This run uses the IHP SG13G2 PDK with a modified .lib file. The gates' delay, capacitance and power values were changed, so the results differ from those of the original IHP SG13G2. The other PDK files (.lef, .gds, wire RC) are unchanged.

File: src/rtl/alu_issue_ctrl_pkg.sv
// Shared widths and FSM encoding for the ALU issue/retire stage.
package alu_issue_ctrl_pkg;
  localparam int W   = 13;
  localparam int OPW = 3;

  typedef enum logic [1:0] {
    IDLE = 2'd0,
    WAIT = 2'd1,
    RESP = 2'd2
  } state_t;
endpackage

File: src/rtl/alu_cmd_fifo.sv
// Command FIFO; pointers carry an extra wrap bit so full and empty are distinguishable.
module alu_cmd_fifo
  import alu_issue_ctrl_pkg::*;
#(
  parameter int DW    = 2 * alu_issue_ctrl_pkg::W + alu_issue_ctrl_pkg::OPW,
  parameter int DEPTH = 4
) (
  input  logic          aclk,
  input  logic          areset,
  input  logic          push,
  input  logic          pop,
  input  logic [DW-1:0] din,
  output logic [DW-1:0] dout,
  output logic          full,
  output logic          empty
);
  localparam int AW = $clog2(DEPTH);

  logic [AW:0]   wr_ptr;
  logic [AW:0]   rd_ptr;
  logic [DW-1:0] mem [DEPTH];
  logic          do_push;
  logic          do_pop;

  assign empty   = (wr_ptr == rd_ptr);
  assign full    = (wr_ptr[AW] != rd_ptr[AW]) && (wr_ptr[AW-1:0] == rd_ptr[AW-1:0]);
  assign dout    = mem[rd_ptr[AW-1:0]];
  assign do_push = push && !full;
  assign do_pop  = pop && !empty;

  always_ff @(posedge aclk or posedge areset) begin
    if (areset) begin
      wr_ptr <= '0;
      rd_ptr <= '0;
    end else begin
      if (do_push) wr_ptr <= wr_ptr + 1'b1;
      if (do_pop)  rd_ptr <= rd_ptr + 1'b1;
    end
  end

  // Storage needs no reset; the pointers alone define what is valid.
  always_ff @(posedge aclk) begin
    if (do_push) mem[wr_ptr[AW-1:0]] <= din;
  end
endmodule

File: src/rtl/alu_issue_ctrl.sv
// Issues buffered commands to the ALU one at a time and returns tagged responses.
//   state | meaning
//   IDLE  | no command in flight, waiting for FIFO data
//   WAIT  | operands on ALU, latency counter running
//   RESP  | response held until consumer accepts
module alu_issue_ctrl #(
  parameter int W       = alu_issue_ctrl_pkg::W,
  parameter int OPW     = alu_issue_ctrl_pkg::OPW,
  parameter int DEPTH   = 4,
  parameter int ALU_LAT = 1
) (
  input  logic           aclk,
  input  logic           areset,
  input  logic           cmd_valid,
  output logic           cmd_ready,
  input  logic [W-1:0]   cmd_x,
  input  logic [W-1:0]   cmd_y,
  input  logic [OPW-1:0] cmd_op,
  output logic [W-1:0]   alu_x,
  output logic [W-1:0]   alu_y,
  output logic [OPW-1:0] alu_opcode,
  input  logic [W-1:0]   alu_result,
  input  logic           alu_status,
  output logic           rsp_valid,
  input  logic           rsp_ready,
  output logic [W-1:0]   rsp_result,
  output logic           rsp_status,
  output logic [OPW-1:0] rsp_op,
  output logic           busy
);
  import alu_issue_ctrl_pkg::*;

  localparam int CW = $clog2(ALU_LAT + 1);
  localparam int DW = 2 * W + OPW;

  state_t        state;
  state_t        state_nxt;
  logic [CW-1:0] cnt;
  logic          cnt_tc;
  logic          push;
  logic          pop;
  logic          fifo_full;
  logic          fifo_empty;
  logic [DW-1:0] head;

  alu_cmd_fifo #(.DW(DW), .DEPTH(DEPTH)) u_fifo (
    .aclk   (aclk),
    .areset (areset),
    .push   (push),
    .pop    (pop),
    .din    ({cmd_x, cmd_y, cmd_op}),
    .dout   (head),
    .full   (fifo_full),
    .empty  (fifo_empty)
  );

  // No pass-through: a full FIFO refuses even when a pop is happening.
  assign cmd_ready = !fifo_full;
  assign push      = cmd_valid && cmd_ready;
  assign cnt_tc    = (cnt == CW'(1));
  assign busy      = (state != IDLE) || !fifo_empty;

  always_comb begin
    state_nxt = state;
    pop       = 1'b0;
    case (state)
      IDLE: begin
        if (!fifo_empty) begin
          pop       = 1'b1;
          state_nxt = WAIT;
        end
      end
      WAIT: begin
        if (cnt_tc) state_nxt = RESP;
      end
      RESP: begin
        if (rsp_ready) begin
          if (!fifo_empty) begin
            pop       = 1'b1;
            state_nxt = WAIT;
          end else begin
            state_nxt = IDLE;
          end
        end
      end
      default: state_nxt = IDLE;
    endcase
  end

  always_ff @(posedge aclk or posedge areset) begin
    if (areset) begin
      state      <= IDLE;
      cnt        <= '0;
      alu_x      <= '0;
      alu_y      <= '0;
      alu_opcode <= '0;
      rsp_valid  <= 1'b0;
      rsp_result <= '0;
      rsp_status <= 1'b0;
      rsp_op     <= '0;
    end else begin
      state <= state_nxt;
      if (pop) begin
        {alu_x, alu_y, alu_opcode} <= head;
        cnt <= CW'(ALU_LAT);
      end else if (state == WAIT) begin
        cnt <= cnt - CW'(1);
      end
      if (state == WAIT && cnt_tc) begin
        rsp_valid  <= 1'b1;
        rsp_result <= alu_result;
        rsp_status <= alu_status;
        rsp_op     <= alu_opcode;
      end else if (state == RESP && rsp_ready) begin
        rsp_valid <= 1'b0;
      end
    end
  end
endmodule

File: config.mk
export PLATFORM = ihp-sg13g2
export DESIGN_NAME = alu_issue_ctrl
export DESIGN_NICKNAME = d
export VERILOG_FILES = /design/src/rtl/alu_issue_ctrl_pkg.sv /design/src/rtl/alu_cmd_fifo.sv /design/src/rtl/alu_issue_ctrl.sv
export SDC_FILE = /design/constraint.sdc
export NUM_CORES = 1
export LEC_CHECK = 0
export BUFFER_PORTS_ARGS = -buffer_cell sg13g2_buf_2
export CAP_MARGIN = 20
export CORE_UTILIZATION = 55
export DETAILED_ROUTE_END_ITERATION = 8
export LIB_FILES = /design/modified/sg13g2_stdcell_typ_1p20V_25C.lib
export MAX_ROUTING_LAYER = Metal4
export PLACE_DENSITY = 0.84
export SLEW_MARGIN = 0
export SYNTH_ARGS = -nofsm -noshare
export SYNTH_HDL_FRONTEND = slang
export SYNTH_SLANG_ARGS = --single-unit
export TNS_END_PERCENT = 100
File: constraint.sdc
create_clock -name aclk -period 1.86 [get_ports aclk]
set_input_delay 0.558 -clock aclk [delete_from_list [all_inputs] [get_ports aclk]]
set_output_delay 0.558 -clock aclk [all_outputs]
set_load 0.05 [all_outputs]
File: ihp-sg13g2_excerpts/config.mk
# From ihp-sg13g2/config.mk (excerpt)
# A value set with ?= is a default, which the design's own settings replace.
export DONT_USE_CELLS += \
sg13g2_lgcp_1 \
sg13g2_sighold \
sg13g2_slgcp_1 \
sg13g2_dfrbp_2
export IO_PLACER_V ?= Metal2
export IO_PLACER_H ?= Metal3
export MIN_ROUTING_LAYER    ?= Metal2
export MAX_ROUTING_LAYER    ?= Metal5
File: ihp-sg13g2_excerpts/tech.lef
# From ihp-sg13g2/lef/sg13g2_tech.lef (excerpt)
LAYER Metal1
  TYPE ROUTING ;
  DIRECTION HORIZONTAL ;
  PITCH 0.42 ;
  WIDTH 0.16 ;
END Metal1
LAYER Metal2
  TYPE ROUTING ;
  DIRECTION VERTICAL ;
  PITCH 0.48 ;
  WIDTH 0.20 ;
END Metal2
LAYER Metal3
  TYPE ROUTING ;
  DIRECTION HORIZONTAL ;
  PITCH 0.42 ;
  WIDTH 0.20 ;
END Metal3
LAYER Metal4
  TYPE ROUTING ;
  DIRECTION VERTICAL ;
  PITCH 0.48 ;
  WIDTH 0.20 ;
END Metal4
LAYER Metal5
  TYPE ROUTING ;
  DIRECTION HORIZONTAL ;
  PITCH 0.42 ;
  WIDTH 0.20 ;
END Metal5
# From ihp-sg13g2/lef/sg13g2_stdcell.lef (excerpt)
SITE CoreSite
  CLASS CORE ;
  SIZE 0.48 BY 3.78 ;
END CoreSite
File: ihp-sg13g2_excerpts/setRC.tcl
# From ihp-sg13g2/setRC.tcl (excerpt)
# kohm/um and pF/um, for estimates until the routed wires are extracted.
set_layer_rc -layer Metal2 -resistance 2.53519E-03 -capacitance 1.69121E-04
set_layer_rc -layer Metal3 -resistance 1.54329E-03 -capacitance 1.82832E-04
set_layer_rc -layer Metal4 -resistance 6.31424E-04 -capacitance 1.66454E-04
set_layer_rc -layer Metal5 -resistance 6.84051E-04 -capacitance 8.57431E-05
set_wire_rc -signal -resistance 2.07259E-03 -capacitance 1.73072E-04
set_wire_rc -clock -resistance 2.48603E-03 -capacitance 1.44812E-04
File: ihp-sg13g2_excerpts/modified/cells.lib
/* modified .lib (not the original values) */
/* Excerpt of the modified library that the flow read. It holds, for a selection of cell families,
   the type with the most instances after synthesis of run 1. Some cells of the worst setup path
   after synthesis of run 1 are included. Some of that path's arcs have their delay table, with only
   the index points near the path's slews and loads. Where several tables fit an arc's edges, the
   slowest sets its delay; tables that set no delay on this path are left out. Further tables are
   examples, with their first few index points only. Everything else is left out. */
/* /design/modified/sg13g2_stdcell_typ_1p20V_25C.lib (modified) */
library (sg13g2_stdcell_typ_1p20V_25C) {
  delay_model : table_lookup;
  capacitive_load_unit (1,pf);
  leakage_power_unit : "1pW";
  time_unit : "1ns";
  voltage_unit : "1V";
  nom_voltage : 1.2;
  power_lut_template (POWER_7x7ds1) {
    variable_1 : input_transition_time;
    variable_2 : total_output_net_capacitance;
  }
  lu_table_template (TIMING_DELAY_7x7ds1) {
    variable_1 : input_net_transition;
    variable_2 : total_output_net_capacitance;
  }
  power_lut_template (passive_POWER_7x1ds1) {
    variable_1 : input_transition_time;
  }
  cell (sg13g2_a21oi_1) {
    area : 9.072;
    cell_leakage_power : 144.241;
    pin (Y) {
      direction : "output";
      function : "!((A1*A2)+B1)";
      timing () {
        related_pin : "A1";
        timing_sense : negative_unate;
        timing_type : combinational;
        cell_rise (TIMING_DELAY_7x7ds1) {
          index_1 ("0.0186, 0.0966, 0.174");
          index_2 ("0.001, 0.0234, 0.039");
          values ( \
            "0.0741181, 0.282351, 0.424603", \
            "0.114784, 0.333636, 0.476558", \
            "0.137044, 0.376754, 0.521495" \
          );
        }
      }
    }
    pin (A1) {
      direction : "input";
      capacitance : 0.0022303;
    }
    pin (A2) {
      direction : "input";
      capacitance : 0.00225662;
    }
    pin (B1) {
      direction : "input";
      capacitance : 0.00212993;
    }
  }
  cell (sg13g2_and4_1) {
    area : 14.5152;
    cell_leakage_power : 170.138;
    pin (X) {
      direction : "output";
      function : "(A*B*C*D)";
      timing () {
        related_pin : "A";
        timing_sense : positive_unate;
        timing_type : combinational;
        cell_rise (TIMING_DELAY_7x7ds1) {
          index_1 ("0.0186, 0.0966");
          index_2 ("0.001, 0.0234");
          values ( \
            "0.167261, 0.289075", \
            "0.211474, 0.334297" \
          );
        }
      }
    }
    pin (A) {
      direction : "input";
      capacitance : 0.0020617;
    }
    pin (B) {
      direction : "input";
      capacitance : 0.00217134;
    }
    pin (C) {
      direction : "input";
      capacitance : 0.00216734;
    }
    pin (D) {
      direction : "input";
      capacitance : 0.00217426;
    }
  }
  cell (sg13g2_buf_16) {
    area : 45.36;
    cell_leakage_power : 2147.35;
    pin (X) {
      direction : "output";
      function : "A";
      internal_power () {
        related_pin : "A";
        rise_power (POWER_7x7ds1) {
          index_1 ("0.0186, 0.0966, 0.174");
          index_2 ("0.001, 0.3744, 0.624");
          values ( \
            "0.0659228, 0.0733611, 0.0738569", \
            "0.0648861, 0.070049, 0.0717624", \
            "0.0659421, 0.0689175, 0.0694304" \
          );
        }
      }
    }
    pin (A) {
      direction : "input";
      capacitance : 0.0168794;
    }
  }
  cell (sg13g2_buf_8) {
    area : 23.5872;
    pin (X) {
      direction : "output";
      function : "A";
      timing () {
        related_pin : "A";
        timing_sense : positive_unate;
        timing_type : combinational;
        cell_rise (TIMING_DELAY_7x7ds1) {
          index_1 ("0.0186, 0.0966, 0.174");
          index_2 ("0.001, 0.1872");
          values ( \
            "0.0597813, 0.137721", \
            "0.100236, 0.179434", \
            "0.126555, 0.207854" \
          );
        }
      }
    }
    pin (A) {
      direction : "input";
      capacitance : 0.00848012;
    }
  }
  cell (sg13g2_dfrbpq_1) {
    area : 48.9888;
    cell_leakage_power : 464.57;
    pin (Q) {
      direction : "output";
      function : "IQ";
      timing () {
        related_pin : "CLK";
        timing_sense : non_unate;
        timing_type : rising_edge;
        cell_rise (TIMING_DELAY_7x7ds1) {
          index_1 ("0.0186, 0.0966");
          index_2 ("0.001, 0.0234");
          values ( \
            "0.251662, 0.356705", \
            "0.312152, 0.41812" \
          );
        }
      }
    }
    pin (CLK) {
      direction : "input";
      capacitance : 0.00202187;
      internal_power () {
        rise_power (passive_POWER_7x1ds1) {
          index_1 ("0.0186, 0.0966");
          values ( \
            "0.0118201, 0.0114067" \
          );
        }
      }
    }
    pin (D) {
      direction : "input";
      capacitance : 0.00103632;
    }
    pin (RESET_B) {
      direction : "input";
      capacitance : 0.00371326;
    }
    ff (IQ,IQN) {
      clear : "RESET_B'";
      clocked_on : "CLK";
      next_state : "D";
    }
  }
  cell (sg13g2_inv_1) {
    area : 5.4432;
    cell_leakage_power : 67.4134;
    pin (Y) {
      direction : "output";
      function : "!(A)";
      timing () {
        related_pin : "A";
        timing_sense : negative_unate;
        timing_type : combinational;
        cell_rise (TIMING_DELAY_7x7ds1) {
          index_1 ("0.0186, 0.0966");
          index_2 ("0.001, 0.0234, 0.039");
          values ( \
            "0.0205647, 0.0848969, 0.128137", \
            "0.0398334, 0.127379, 0.172342" \
          );
        }
      }
    }
    pin (A) {
      direction : "input";
      capacitance : 0.00203589;
    }
  }
  cell (sg13g2_mux2_1) {
    area : 18.144;
    cell_leakage_power : 302.997;
    pin (X) {
      direction : "output";
      function : "(!S*A0)+(S*A1)";
      timing () {
        related_pin : "A0";
        timing_sense : positive_unate;
        timing_type : combinational;
        cell_rise (TIMING_DELAY_7x7ds1) {
          index_1 ("0.0186, 0.0966");
          index_2 ("0.001, 0.0234, 0.039");
          values ( \
            "0.125198, 0.23711, 0.307454", \
            "0.181476, 0.293915, 0.364412" \
          );
        }
      }
      internal_power () {
        related_pin : "S";
        rise_power (POWER_7x7ds1) {
          index_1 ("0.0186, 0.0966");
          index_2 ("0.001, 0.0234");
          values ( \
            "0.00553683, 0.005769", \
            "0.00548111, 0.00570151" \
          );
        }
      }
    }
    pin (A0) {
      direction : "input";
      capacitance : 0.00222444;
    }
    pin (A1) {
      direction : "input";
      capacitance : 0.00230769;
    }
    pin (S) {
      direction : "input";
      capacitance : 0.00404025;
    }
  }
  cell (sg13g2_nand3_1) {
    area : 9.072;
    pin (Y) {
      direction : "output";
      function : "!(A*B*C)";
      timing () {
        related_pin : "B";
        timing_sense : negative_unate;
        timing_type : combinational;
        cell_fall (TIMING_DELAY_7x7ds1) {
          index_1 ("0.0966, 0.174");
          index_2 ("0.001, 0.0234");
          values ( \
            "0.088024, 0.247602", \
            "0.107045, 0.282618" \
          );
        }
      }
    }
    pin (A) {
      direction : "input";
      capacitance : 0.00204464;
    }
    pin (B) {
      direction : "input";
      capacitance : 0.00213674;
    }
    pin (C) {
      direction : "input";
      capacitance : 0.00211521;
    }
  }
  cell (sg13g2_nand4_1) {
    area : 10.8864;
    cell_leakage_power : 155.672;
    pin (Y) {
      direction : "output";
      function : "!(A*B*C*D)";
    }
    pin (A) {
      direction : "input";
      capacitance : 0.00203843;
    }
    pin (B) {
      direction : "input";
      capacitance : 0.00213734;
    }
    pin (C) {
      direction : "input";
      capacitance : 0.00215064;
    }
    pin (D) {
      direction : "input";
      capacitance : 0.00212953;
    }
  }
  cell (sg13g2_nor2b_1) {
    area : 9.072;
    cell_leakage_power : 138.073;
    pin (Y) {
      direction : "output";
      function : "!(A+!B_N)";
      timing () {
        related_pin : "A";
        timing_sense : negative_unate;
        timing_type : combinational;
        cell_rise (TIMING_DELAY_7x7ds1) {
          index_1 ("0.0186, 0.0966, 0.174");
          index_2 ("0.001, 0.0234");
          values ( \
            "0.0487444, 0.231961", \
            "0.0803907, 0.280637", \
            "0.0974505, 0.326787" \
          );
        }
      }
    }
    pin (A) {
      direction : "input";
      capacitance : 0.00286501;
    }
    pin (B_N) {
      direction : "input";
      capacitance : 0.00222061;
    }
  }
  cell (sg13g2_o21ai_1) {
    area : 9.072;
    cell_leakage_power : 153.234;
    pin (Y) {
      direction : "output";
      function : "!((A1+A2)*B1)";
      timing () {
        related_pin : "A1";
        timing_sense : negative_unate;
        timing_type : combinational;
        cell_rise (TIMING_DELAY_7x7ds1) {
          index_1 ("0.0186, 0.0966");
          index_2 ("0.001, 0.0234, 0.039");
          values ( \
            "0.106278, 0.355567, 0.526265", \
            "0.151604, 0.407091, 0.578238" \
          );
        }
      }
    }
    pin (A1) {
      direction : "input";
      capacitance : 0.00262981;
    }
    pin (A2) {
      direction : "input";
      capacitance : 0.00260567;
    }
    pin (B1) {
      direction : "input";
      capacitance : 0.00250351;
    }
  }
  cell (sg13g2_or3_1) {
    area : 12.7008;
    cell_leakage_power : 130.458;
    pin (X) {
      direction : "output";
      function : "(A+B+C)";
      timing () {
        related_pin : "C";
        timing_sense : positive_unate;
        timing_type : combinational;
        cell_fall (TIMING_DELAY_7x7ds1) {
          index_1 ("0.0186, 0.0966, 0.174");
          index_2 ("0.0234, 0.039, 0.0648");
          values ( \
            "0.28104, 0.338652, 0.426981", \
            "0.325014, 0.382171, 0.471088", \
            "0.361565, 0.41943, 0.508672" \
          );
        }
      }
    }
    pin (A) {
      direction : "input";
      capacitance : 0.00225698;
    }
    pin (B) {
      direction : "input";
      capacitance : 0.00219904;
    }
    pin (C) {
      direction : "input";
      capacitance : 0.00209068;
    }
  }
  cell (sg13g2_tiehi) {
    area : 7.2576;
    cell_leakage_power : 72.002;
    pin (L_HI) {
      direction : "output";
      function : "1";
    }
  }
  cell (sg13g2_xnor2_1) {
    area : 14.5152;
    cell_leakage_power : 321.366;
    pin (Y) {
      direction : "output";
      function : "!(A^B)";
      timing () {
        related_pin : "A";
        timing_sense : positive_unate;
        timing_type : combinational;
        when : "B";
        cell_rise (TIMING_DELAY_7x7ds1) {
          index_1 ("0.0186, 0.0966");
          index_2 ("0.001, 0.0234, 0.039");
          values ( \
            "0.122514, 0.236717, 0.309392", \
            "0.174569, 0.290427, 0.36346" \
          );
        }
      }
    }
    pin (A) {
      direction : "input";
      capacitance : 0.00421634;
    }
    pin (B) {
      direction : "input";
      capacitance : 0.00381623;
    }
  }
}
(results with the modified .lib)
The excerpt's cells in the synthesized netlist of run 1

Instances and area:

| library cell                 | number | area (um^2) |
|---|---|---|
| dfrbpq_1                     | 172    | 8,426.1 |
| mux2_1                       | 162    | 2,939.3 |
| buf_16                       | 9      | 408.2 |
| xnor2_1                      | 9      | 130.6 |
| buf_8                        | 6      | 141.5 |
| inv_1                        | 5      | 27.2 |
| nand4_1                      | 4      | 43.5 |
| o21ai_1                      | 4      | 36.3 |
| nand3_1                      | 3      | 27.2 |
| nor2b_1                      | 2      | 18.1 |
| and4_1                       | 1      | 14.5 |
| or3_1                        | 1      | 12.7 |
| a21oi_1                      | 1      | 9.1 |
| tiehi                        | 1      | 7.3 |
| types not in the excerpt (8) | 52     | 1,340.8 |
| total                        | 432    | 13,582.6 |

Slew, load and delay along the worst setup path after synthesis of run 1

OpenSTA, ideal clock, no wires.

Kind: reg-to-output
Launch clock arrival: 0.0000 ns

Arc by arc:

| library cell | pins     | transitions  | input slew (ns) | fanout | output load (pF) | cell delay (ns) |
|---|---|---|---|---|---|---|
| dfrbpq_1     | CLK to Q | rise to rise | 0.0000          | 1      | 0.0086           | 0.2729 |
| buf_8        | A to X   | rise to rise | 0.0747          | 6      | 0.0268           | 0.0998 |
| xnor2_1      | A to Y   | rise to rise | 0.0314          | 2      | 0.0044           | 0.1484 |
| nand3_1      | B to Y   | rise to fall | 0.1393          | 4      | 0.0082           | 0.1524 |
| or3_1        | C to X   | fall to fall | 0.1158          | 1      | 0.0500           | 0.4294 |

Arrival time: 1.1028 ns
Required time: 1.3020 ns
Setup slack: 0.1992 ns

(results with the modified .lib)
==> results of run 1 <==
-- synth_stat cells, drive strengths merged --
| cell | number |
|---|---|
| and4 | 1 |
| o21ai | 4 |
| nand2 | 4 |
| tiehi | 1 |
| a21oi | 1 |
| mux4 | 29 |
| xnor2 | 9 |
| nand2b | 1 |
| nor2b | 2 |
| nand3b | 1 |
| xor2 | 1 |
| or3 | 1 |
| inv | 5 |
| nand3 | 3 |
| nand4 | 4 |
| mux2 | 162 |
| buf | 31 |
| dfrbpq | 172 |
-- repair_timing --
| item | 4_1_cts | 5_1_grt |
|---|---|---|
| gates cloned | 0 | 0 |
| setup endpoints to repair | 2 | 104 |
| hold buffers | 0 | 0 |
| setup buffers | 4 | 10 |
| pin swaps | 3 | 10 |
| resized for setup | 10 | 20 |
-- state kept, by name (all words and copies together) (netlist names), 2 cells and up --
signal         cells
u_fifo.mem       116
alu_x             13
alu_y             13
rsp_result        13
alu_opcode         3
rsp_op             3
u_fifo.rd_ptr      3
u_fifo.wr_ptr      3
state              2
-- critical path, delay by kind of cell, from the launching register on --
family,cells,cell delay (ns)
AND/OR/NAND/NOR,2,0.47
flip-flops,1,0.31
XOR/XNOR,1,0.20
buffers and inverters,1,0.13
-- worst max-delay path by stage --
stage	start	endpoint	slack, ns	cells past startpoint
floorplan	areset	alu_opcode[0]	0.18	1
CTS	u_fifo.wr_ptr[2]	busy	-0.18	4
finish	u_fifo.wr_ptr[0]	busy	-0.19	4
global route	u_fifo.wr_ptr[0]	busy	-0.29	4
global placement	u_fifo.rd_ptr[0]	alu_opcode[2]	0.09	4
detailed placement	u_fifo.rd_ptr[0]	alu_y[2]	0.03	4
-- power breakdown --
group / total [mW] / switching (mW) / internal [mW]
combinational: 4.39 / 2.31 / 2.08
sequential: 8.85 / 0.625 / 8.22
clock: 3.39 / 1.09 / 2.31
-- cell type report --
| cell class | instances | area, sq um |
|---|---|---|
| Clock buffer | 49 | 1500 |
| Fill cell | 953 | 7380 |
| Inverter | 5 | 27.2 |
| Sequential cell | 172 | 8440 |
| Multi-Input combinational cell | 223 | 4400 |
| Clock inverter | 12 | 65.3 |
| Tie cell | 116 | 842 |
| Timing Repair Buffer | 163 | 1590 |
-- kinds of logic after synthesis --
family,synth area share
mux,0.298
flops,0.620
buf+inv,0.0550
simple gates,0.0123
xor+xnor,0.0107
compound gates,0.00334
other cells,0.000534
-- layer usage --
layer   global-route usage  share of wire  up-vias
Metal2               0.211           0.56     1996
Metal5                   -              0        -
Metal3               0.131           0.42       63
Metal4            0.000604          0.015        0
Metal1                   -              -     2239
-- per-stage QoR --
step | setup TNS [ns] | std cells | utilization | cell area, sq um
2_1_floorplan | 0 | 547 | - | 14400
3_3_place_gp | 0 | 665 | 0.622 | 15100
3_5_place_dp | 0 | 665 | 0.622 | 15100
4_1_cts | -0.229 | 730 | 0.689 | 16700
5_1_grt | -3.48 | 740 | 0.696 | 16900
6_report | -0.645 | 740 | 0.696 | 16900
==> flow_summary.json, run 1 <==
{
  "wl_metal2_um": 13100,
  "grt_max_degree": 17,
  "grt_pass1_vias": 4770,
  "r2r-start": "u_fifo.wr_ptr[0]",
  "wl_um": 23300,
  "wl_per_cell_um": 31.5,
  "fin_skew_ns": 0.00979,
  "core_sq_mm": 0.0243,
  "drtPass1Iterations": 4,
  "drv_fanout": 1,
  "die-height_um": 192,
  "synth_top_area_cell": "dfrbpq_1",
  "hold_path.class": "primary input to flop",
  "critPathLaunchType": "flop",
  "cts_max_path_buffers": 3,
  "path_max_fanout": 2,
  "hold_depth": 2,
  "wl_metal3_um": 9840,
  "peakVddDrop_mv": 9.56,
  "die-area_sq_mm": 0.0369,
  "powerDensity_mw_per_mm2": 986,
  "end_kind": "output pin",
  "overflow": 0,
  "rows": 41,
  "status": "complete, but fails checks",
  "cts_num_sinks": 172,
  "postRouteAntennaNets": 0,
  "dpl_worst_slack_ns": 0.0265,
  "hold_slack_ns": 0.453,
  "well_tap_count": 0,
  "ys_ff_latch": 172,
  "clkTransAtPathRegs_ns": 0.03,
  "maxSlewViolCount": 0,
  "yosysSeqAreaShare": 0.620,
  "area_growth_pct": 24.2,
  "ys_top_cells_by_area": "dfrbpq_1 62%, mux2_1 22%, mux4_1 8.1%",
  "hold_end": "rsp_result[9]",
  "max_clock_freq_mhz": 487,
  "crit_arrival_ns": 1.50,
  "yosysTopAreaCellShare": 0.620,
  "tightest_slew_ns": 0.259,
  "setup_viol": 28,
  "violations": "max-fanout violations, negative setup slack",
  "ff2ff_path_depth": 8,
  "place_congestion": 0.608,
  "worst_slack_ns": -0.193,
  "syn_inst": 432,
  "vias": 4298,
  "io_pins": 96,
  "start_util": 0.560,
  "synth_warnings": 1,
  "total_power_mw": 16.6,
  "cts_tree": "built",
  "grt_pass1_wl_um": 34900,
  "synth_area_sq_mm": 0.0136,
  "crit_chain": "xnor2_1, nand3_1, or3_1, buf_4",
  "drc": 0,
  "via_per_inst": 5.81,
  "critical_path.slowest_cell": "dfrbpq_2",
  "cp.required_ns": 1.30,
  "rsz0062_at_grt": "yes",
  "slew_headroom": 0.897,
  "dr.first_iter.drc_count": 173,
  "hold_start": "alu_result[9]",
  "synth_area_per_cell_sq_um": 31.4,
  "final_common_cell": "dfrbpq_1",
  "dpl.hpwl_um": 16600,
  "path_class": "flop to output pin",
  "clk_latency_ns": 0.40,
  "drive_above_1_share": 0.251,
  "p_leak_nw": 761,
  "final_nets": 777,
  "final-hold-violation-count": 0,
  "min_period_ns": 2.05,
  "antenna_found_initial": 0,
  "wl_metal4_um": 350,
  "period_share": 1.10,
  "r2r-end": "u_fifo.mem[0][20]",
  "reg2reg_slack_ns": -0.04,
  "drv_cap": 0,
  "synth.distinct_cells": 22,
  "io_buffers": 95,
  "grt_use_total": 0.115,
  "htreeDepth": 5,
  "cts_root_buf": "buf_8",
  "die_x_um": 192,
  "numCtsBuffers": 49,
  "crit_path_max_incr_delay_ns": 0.31,
  "layout_common_cells": "167 x dfrbpq_1, 162 x mux2_1, 116 x tiehi",
  "diodes": 0
}
No activity file was read; power rests on OpenSTA's default activity.
==> run 2: changes to the inputs <==
--- a/config.mk
+++ b/config.mk
@@ -10,7 +10,6 @@
 export CORE_UTILIZATION = 55
 export DETAILED_ROUTE_END_ITERATION = 8
 export LIB_FILES = /design/modified/sg13g2_stdcell_typ_1p20V_25C.lib
-export MAX_ROUTING_LAYER = Metal4
 export PLACE_DENSITY = 0.84
 export SLEW_MARGIN = 0
 export SYNTH_ARGS = -nofsm -noshare
(results with the modified .lib)
==> run 2 against run 1 <==
Net effect: the flow still finishes with violations (max-fanout violations, negative setup slack); first-iteration DRC count down 6.4%; cell count unchanged; critical path type unchanged; sequential cell count stayed put; clock power hardly changed; largest cell class unchanged; clock skew fell by 0.00070 ns; worst hold slack gained 0.0024 ns; maximum frequency increased by 0.78%; register-to-register slack better by 0.03 ns; combinational power about the same; sequential share of layout area unchanged.
==> flow_summary.json, run 2 (synthesized netlist as in run 1, its figures left out) <==
{
  "path_max_fanout": 2,
  "antenna_found_initial": 0,
  "drv_cap": 0,
  "diodes": 0,
  "dpl.hpwl_um": 16600,
  "path_class": "flop to output pin",
  "regArea_sq_mm": 0.00844,
  "dr.first_iter.drc_count": 162,
  "die-area_sq_mm": 0.0369,
  "fin_tns_setup_ns": -0.327,
  "wl_per_cell_um": 31.5,
  "cts_tree": "built",
  "maxSlewViolCount": 0,
  "fin_skew_ns": 0.00909,
  "status": "complete, but fails checks",
  "drive_above_1_share": 0.251,
  "grt_max_degree": 17,
  "cp.required_ns": 1.30,
  "overflow": 0,
  "area_growth_pct": 24.2,
  "hold_path.class": "primary input to flop",
  "metal4_usage": 0.000725,
  "setup_viol": 11,
  "rows": 41,
  "grt_most_used_layer": "Metal2",
  "htreeDepth": 5,
  "postRouteAntennaNets": 0,
  "final_nets": 777,
  "final-hold-violation-count": 0,
  "slew_headroom": 0.892,
  "peakVddDrop_mv": 9.42,
  "largest_reg_flops": 116,
  "layout_common_cells": "167 x dfrbpq_1, 162 x mux2_1, 116 x tiehi",
  "vias": 4300,
  "max_clock_freq_mhz": 491,
  "period_share": 1.10,
  "cts_max_path_buffers": 3,
  "start_util": 0.560,
  "critPathLaunchType": "flop",
  "cts_num_sinks": 172,
  "rsz0062_at_grt": "yes",
  "via_per_inst": 5.81,
  "drv_fanout": 1,
  "die-height_um": 192,
  "die_x_um": 192,
  "tightest_slew_ns": 0.270,
  "total_power_mw": 16.6,
  "multiInputGateArea_sq_mm": 0.00440,
  "grt_use_total": 0.0834,
  "numCtsBuffers": 49,
  "cts_hold_buf": 0,
  "end_kind": "output pin",
  "powerDensity_mw_per_mm2": 985,
  "min_period_ns": 2.04,
  "violations": "max-fanout violations, negative setup slack",
  "grtUsagemetal2": 0.210,
  "worst_slack_ns": -0.177,
  "io_pins": 96,
  "hold_slack_ns": 0.455,
  "grt_pass1_vias": 4757,
  "io_buffers": 95,
  "cts_root_buf": "buf_8",
  "wl_um": 23300,
  "fillers": 953,
  "crit_arrival_ns": 1.48,
  "grtUsagemetal3": 0.131,
  "drtPass1Iterations": 4,
  "core_sq_mm": 0.0243,
  "place_congestion": 0.487,
  "final_common_cell": "dfrbpq_1",
  "p_leak_nw": 761,
  "well_tap_count": 0,
  "clkTransAtPathRegs_ns": 0.03,
  "grt_pass1_wl_um": 34900,
  "drc": 0,
  "dpl_worst_slack_ns": 0.0265,
  "clk_latency_ns": 0.40
}
run 2: cell counts in the layout (fill, tap and decap cells not counted):
No cell type changed its count.
run 2: metal layers:
| metal | up-vias | wire length (um) |
|---|---|---|
| Metal5 | - | 12 |
| Metal3 | 71 | 9890 |
| Metal1 | 2241 | - |
| Metal2 | 1985 | 12900 |
| Metal4 | 3 | 520 |
run 2: where the power goes:
| group | internal, mW | switching [mW] |
|---|---|---|
| clock | 2.31 | 1.08 |
| sequential | 8.22 | 0.627 |
| combinational | 2.08 | 2.31 |
run 2: layout make-up:
class | count | area share
multi-input cells | 223 | 0.261
flip-flops and latches | 172 | 0.500
tie cells | 116 | 0.0499
repair buffers | 163 | 0.0943
inverters | 5 | 0.00161
clock inverters | 12 | 0.00387
clock buffers | 49 | 0.0892
run 2: timing repair:
| item | 4_1_cts | 5_1_grt |
|---|---|---|
| endpoints found under the setup margin | 2 | 104 |
| pin swaps | 3 | 10 |
| gates resized for setup | 10 | 20 |
| setup buffers | 4 | 10 |
run 2: path summary, 6_finish.rpt:
kind / from / endpoint / slack [ns] / cells after the start
worst max-delay path: u_fifo.rd_ptr[2] / busy / -0.18 / 4
worst min-delay path: alu_result[9] / rsp_result[9] / 0.46 / 2
worst max register to register: u_fifo.rd_ptr[2] / u_fifo.mem[3][3] / -0.01 / 8
worst min register to register: u_fifo.wr_ptr[2] / u_fifo.wr_ptr[2] / 0.48 / 1
max in group asynchronous: areset / alu_y[9] / 0.84 / 5
min in group asynchronous: areset / rsp_result[1] / 0.57 / 2
run 2: worst max-delay path: stages, from the launching register on:
cell      delay, ns
dfrbpq_2       0.30
xnor2_1        0.20
nand3_1        0.19
or3_1          0.28
buf_4          0.13
run 2: stage by stage:
step / utilization / instance area (sq um) / std cells
finish: 0.696 / 16900 / 740
global route: 0.696 / 16900 / 740
CTS: 0.689 / 16700 / 730
detailed placement: 0.622 / 15100 / 665
global placement: 0.622 / 15100 / 665
floorplan: - / 14400 / 547
==> run 3: changes to the inputs <==
--- a/config.mk
+++ b/config.mk
@@ -5,8 +5,10 @@
 export SDC_FILE = /design/constraint.sdc
 export NUM_CORES = 1
 export LEC_CHECK = 0
+export ABC_CLOCK_PERIOD_IN_PS = 1860
 export BUFFER_PORTS_ARGS = -buffer_cell sg13g2_buf_2
 export CAP_MARGIN = 20
+export CORE_ASPECT_RATIO = 1.4
 export CORE_UTILIZATION = 55
 export DETAILED_ROUTE_END_ITERATION = 8
 export LIB_FILES = /design/modified/sg13g2_stdcell_typ_1p20V_25C.lib
(results with the modified .lib)
==> run 3 against run 2 <==
Net effect: the run still ends with max-fanout violations, negative setup slack unresolved; power up 1.0%; count of clock-buffer cells in the layout unchanged; combinational power is 5% higher; register-to-register slack worse by 0.06 ns; critical path depth did not move; first-iteration DRC count up 52%; routed wire length up 0.76%; clock skew down 0.0012 ns; cell count rose by 2.4%; largest cell class unchanged.
==> flow_summary.json, run 3 (synthesized netlist as in run 1, its figures left out) <==
{
  "slew_headroom": 0.880,
  "violations": "max-fanout violations, negative setup slack",
  "grt_pass1_wl_um": 34300,
  "setup_viol": 7,
  "layout_common_cells": "169 x dfrbpq_1, 162 x mux2_1, 116 x tiehi",
  "drtPass1Iterations": 6,
  "crit_arrival_ns": 1.46,
  "overflow": 0,
  "hold_depth": 2,
  "max_clock_freq_mhz": 495,
  "grt_use_total": 0.0826,
  "diodes": 0,
  "io_pins": 96,
  "final_cells": 758,
  "die-height_um": 221,
  "final_core_util": 0.717,
  "wl_metal3_um": 9530,
  "final-hold-violation-count": 0,
  "well_tap_count": 0,
  "numCtsBuffers": 49,
  "maxSlewViolCount": 0,
  "dpl_worst_slack_ns": 0.0220,
  "cts_num_sinks": 172,
  "period_share": 1.09,
  "p_leak_nw": 735,
  "fin_tns_setup_ns": -0.334,
  "min_period_ns": 2.02,
  "start_util": 0.565,
  "wl_metal4_um": 424,
  "wl_per_cell_um": 31.0,
  "postRouteAntennaNets": 0,
  "wl_metal2_um": 13500,
  "powerDensity_mw_per_mm2": 974,
  "hold_slack_ns": 0.459,
  "end_kind": "output pin",
  "total_power_mw": 16.8,
  "cts_tree": "built",
  "hold_path.class": "primary input to flop",
  "die-area_sq_mm": 0.0371,
  "core_sq_mm": 0.0240,
  "fin_skew_ns": 0.00787,
  "htreeDepth": 5,
  "fillers": 914,
  "area_growth_pct": 26.9,
  "largest_reg_flops": 116,
  "grt_max_degree": 17,
  "clk_latency_ns": 0.39,
  "drc": 0,
  "cts_root_buf": "buf_8",
  "dr.first_iter.drc_count": 247,
  "drv_cap": 0,
  "rsz0062_at_grt": "yes",
  "place_congestion": 0.530,
  "path_max_fanout": 2,
  "dpl.hpwl_um": 16400,
  "rows": 48,
  "drive_above_1_share": 0.243,
  "die_x_um": 168,
  "cp.required_ns": 1.30,
  "cts_max_path_buffers": 3,
  "peakVddDrop_mv": 7.82,
  "drv_fanout": 1,
  "via_per_inst": 5.86,
  "final_nets": 795,
  "cts_hold_buf": 0,
  "wl_um": 23500,
  "ff2ff_path_depth": 9,
  "tightest_slew_ns": 0.301,
  "status": "complete, but fails checks",
  "grt_pass1_vias": 4766,
  "io_buffers": 95,
  "final_common_cell": "dfrbpq_1",
  "path_class": "flop to output pin",
  "fin_area_sq_mm": 0.0172,
  "antenna_found_initial": 0,
  "worst_slack_ns": -0.161,
  "vias": 4440,
  "clkTransAtPathRegs_ns": 0.03,
  "critPathLaunchType": "flop",
  "dpl_cell_area_sq_mm": 0.0150,
  "dp_cells": 661
}
[run 3: path summary, 6_finish.rpt]
kind	slack, ns	end	from
max	-0.16	busy	u_fifo.wr_ptr[0]
min	0.46	rsp_result[5]	alu_result[5]
max reg2reg	-0.07	u_fifo.mem[3][2]	u_fifo.rd_ptr[1]
min reg2reg	0.49	u_fifo.wr_ptr[2]	u_fifo.wr_ptr[2]
max in group asynchronous	0.82	rsp_op[0]	areset
min in group asynchronous	0.61	alu_x[12]	areset
[run 3: report_power, final]
part	internal, mW	switching [mW]
Combinational	2.23	2.35
Sequential	8.22	0.620
Clock	2.31	1.07
Total	12.7	4.05
[run 3: area by class of cell]
cell class | count | area, sq um | area share
clock inverter | 12 | 65.3 | 0.00379
inverter | 5 | 27.2 | 0.00158
sequential | 172 | 8430 | 0.489
tie | 116 | 842 | 0.0488
multi-input combinational | 223 | 4400 | 0.255
timing repair buffer | 181 | 1960 | 0.114
clock buffer | 49 | 1500 | 0.0873
[run 3: routing by layer]
metal	GRT usage	part of all wire	vias up
Metal5	0	0.00017	-
Metal3	0.124	0.41	64
Metal4	0.00111	0.018	2
Metal1	-	-	2284
Metal2	0.216	0.58	2090
[run 3: what timing repair did]
item	CTS	global route
pin swaps	5	3
setup buffers	7	30
hold endpoints to repair	0	0
endpoints found under the setup margin	23	85
gates resized for setup	11	36
[run 3: worst max-delay path, stage by stage, from the launching register on]
cell and delay, ns:
dfrbpq_1 0.30, xnor2_1 0.20, nand3_1 0.18, or3_1 0.25
buf_4 0.13
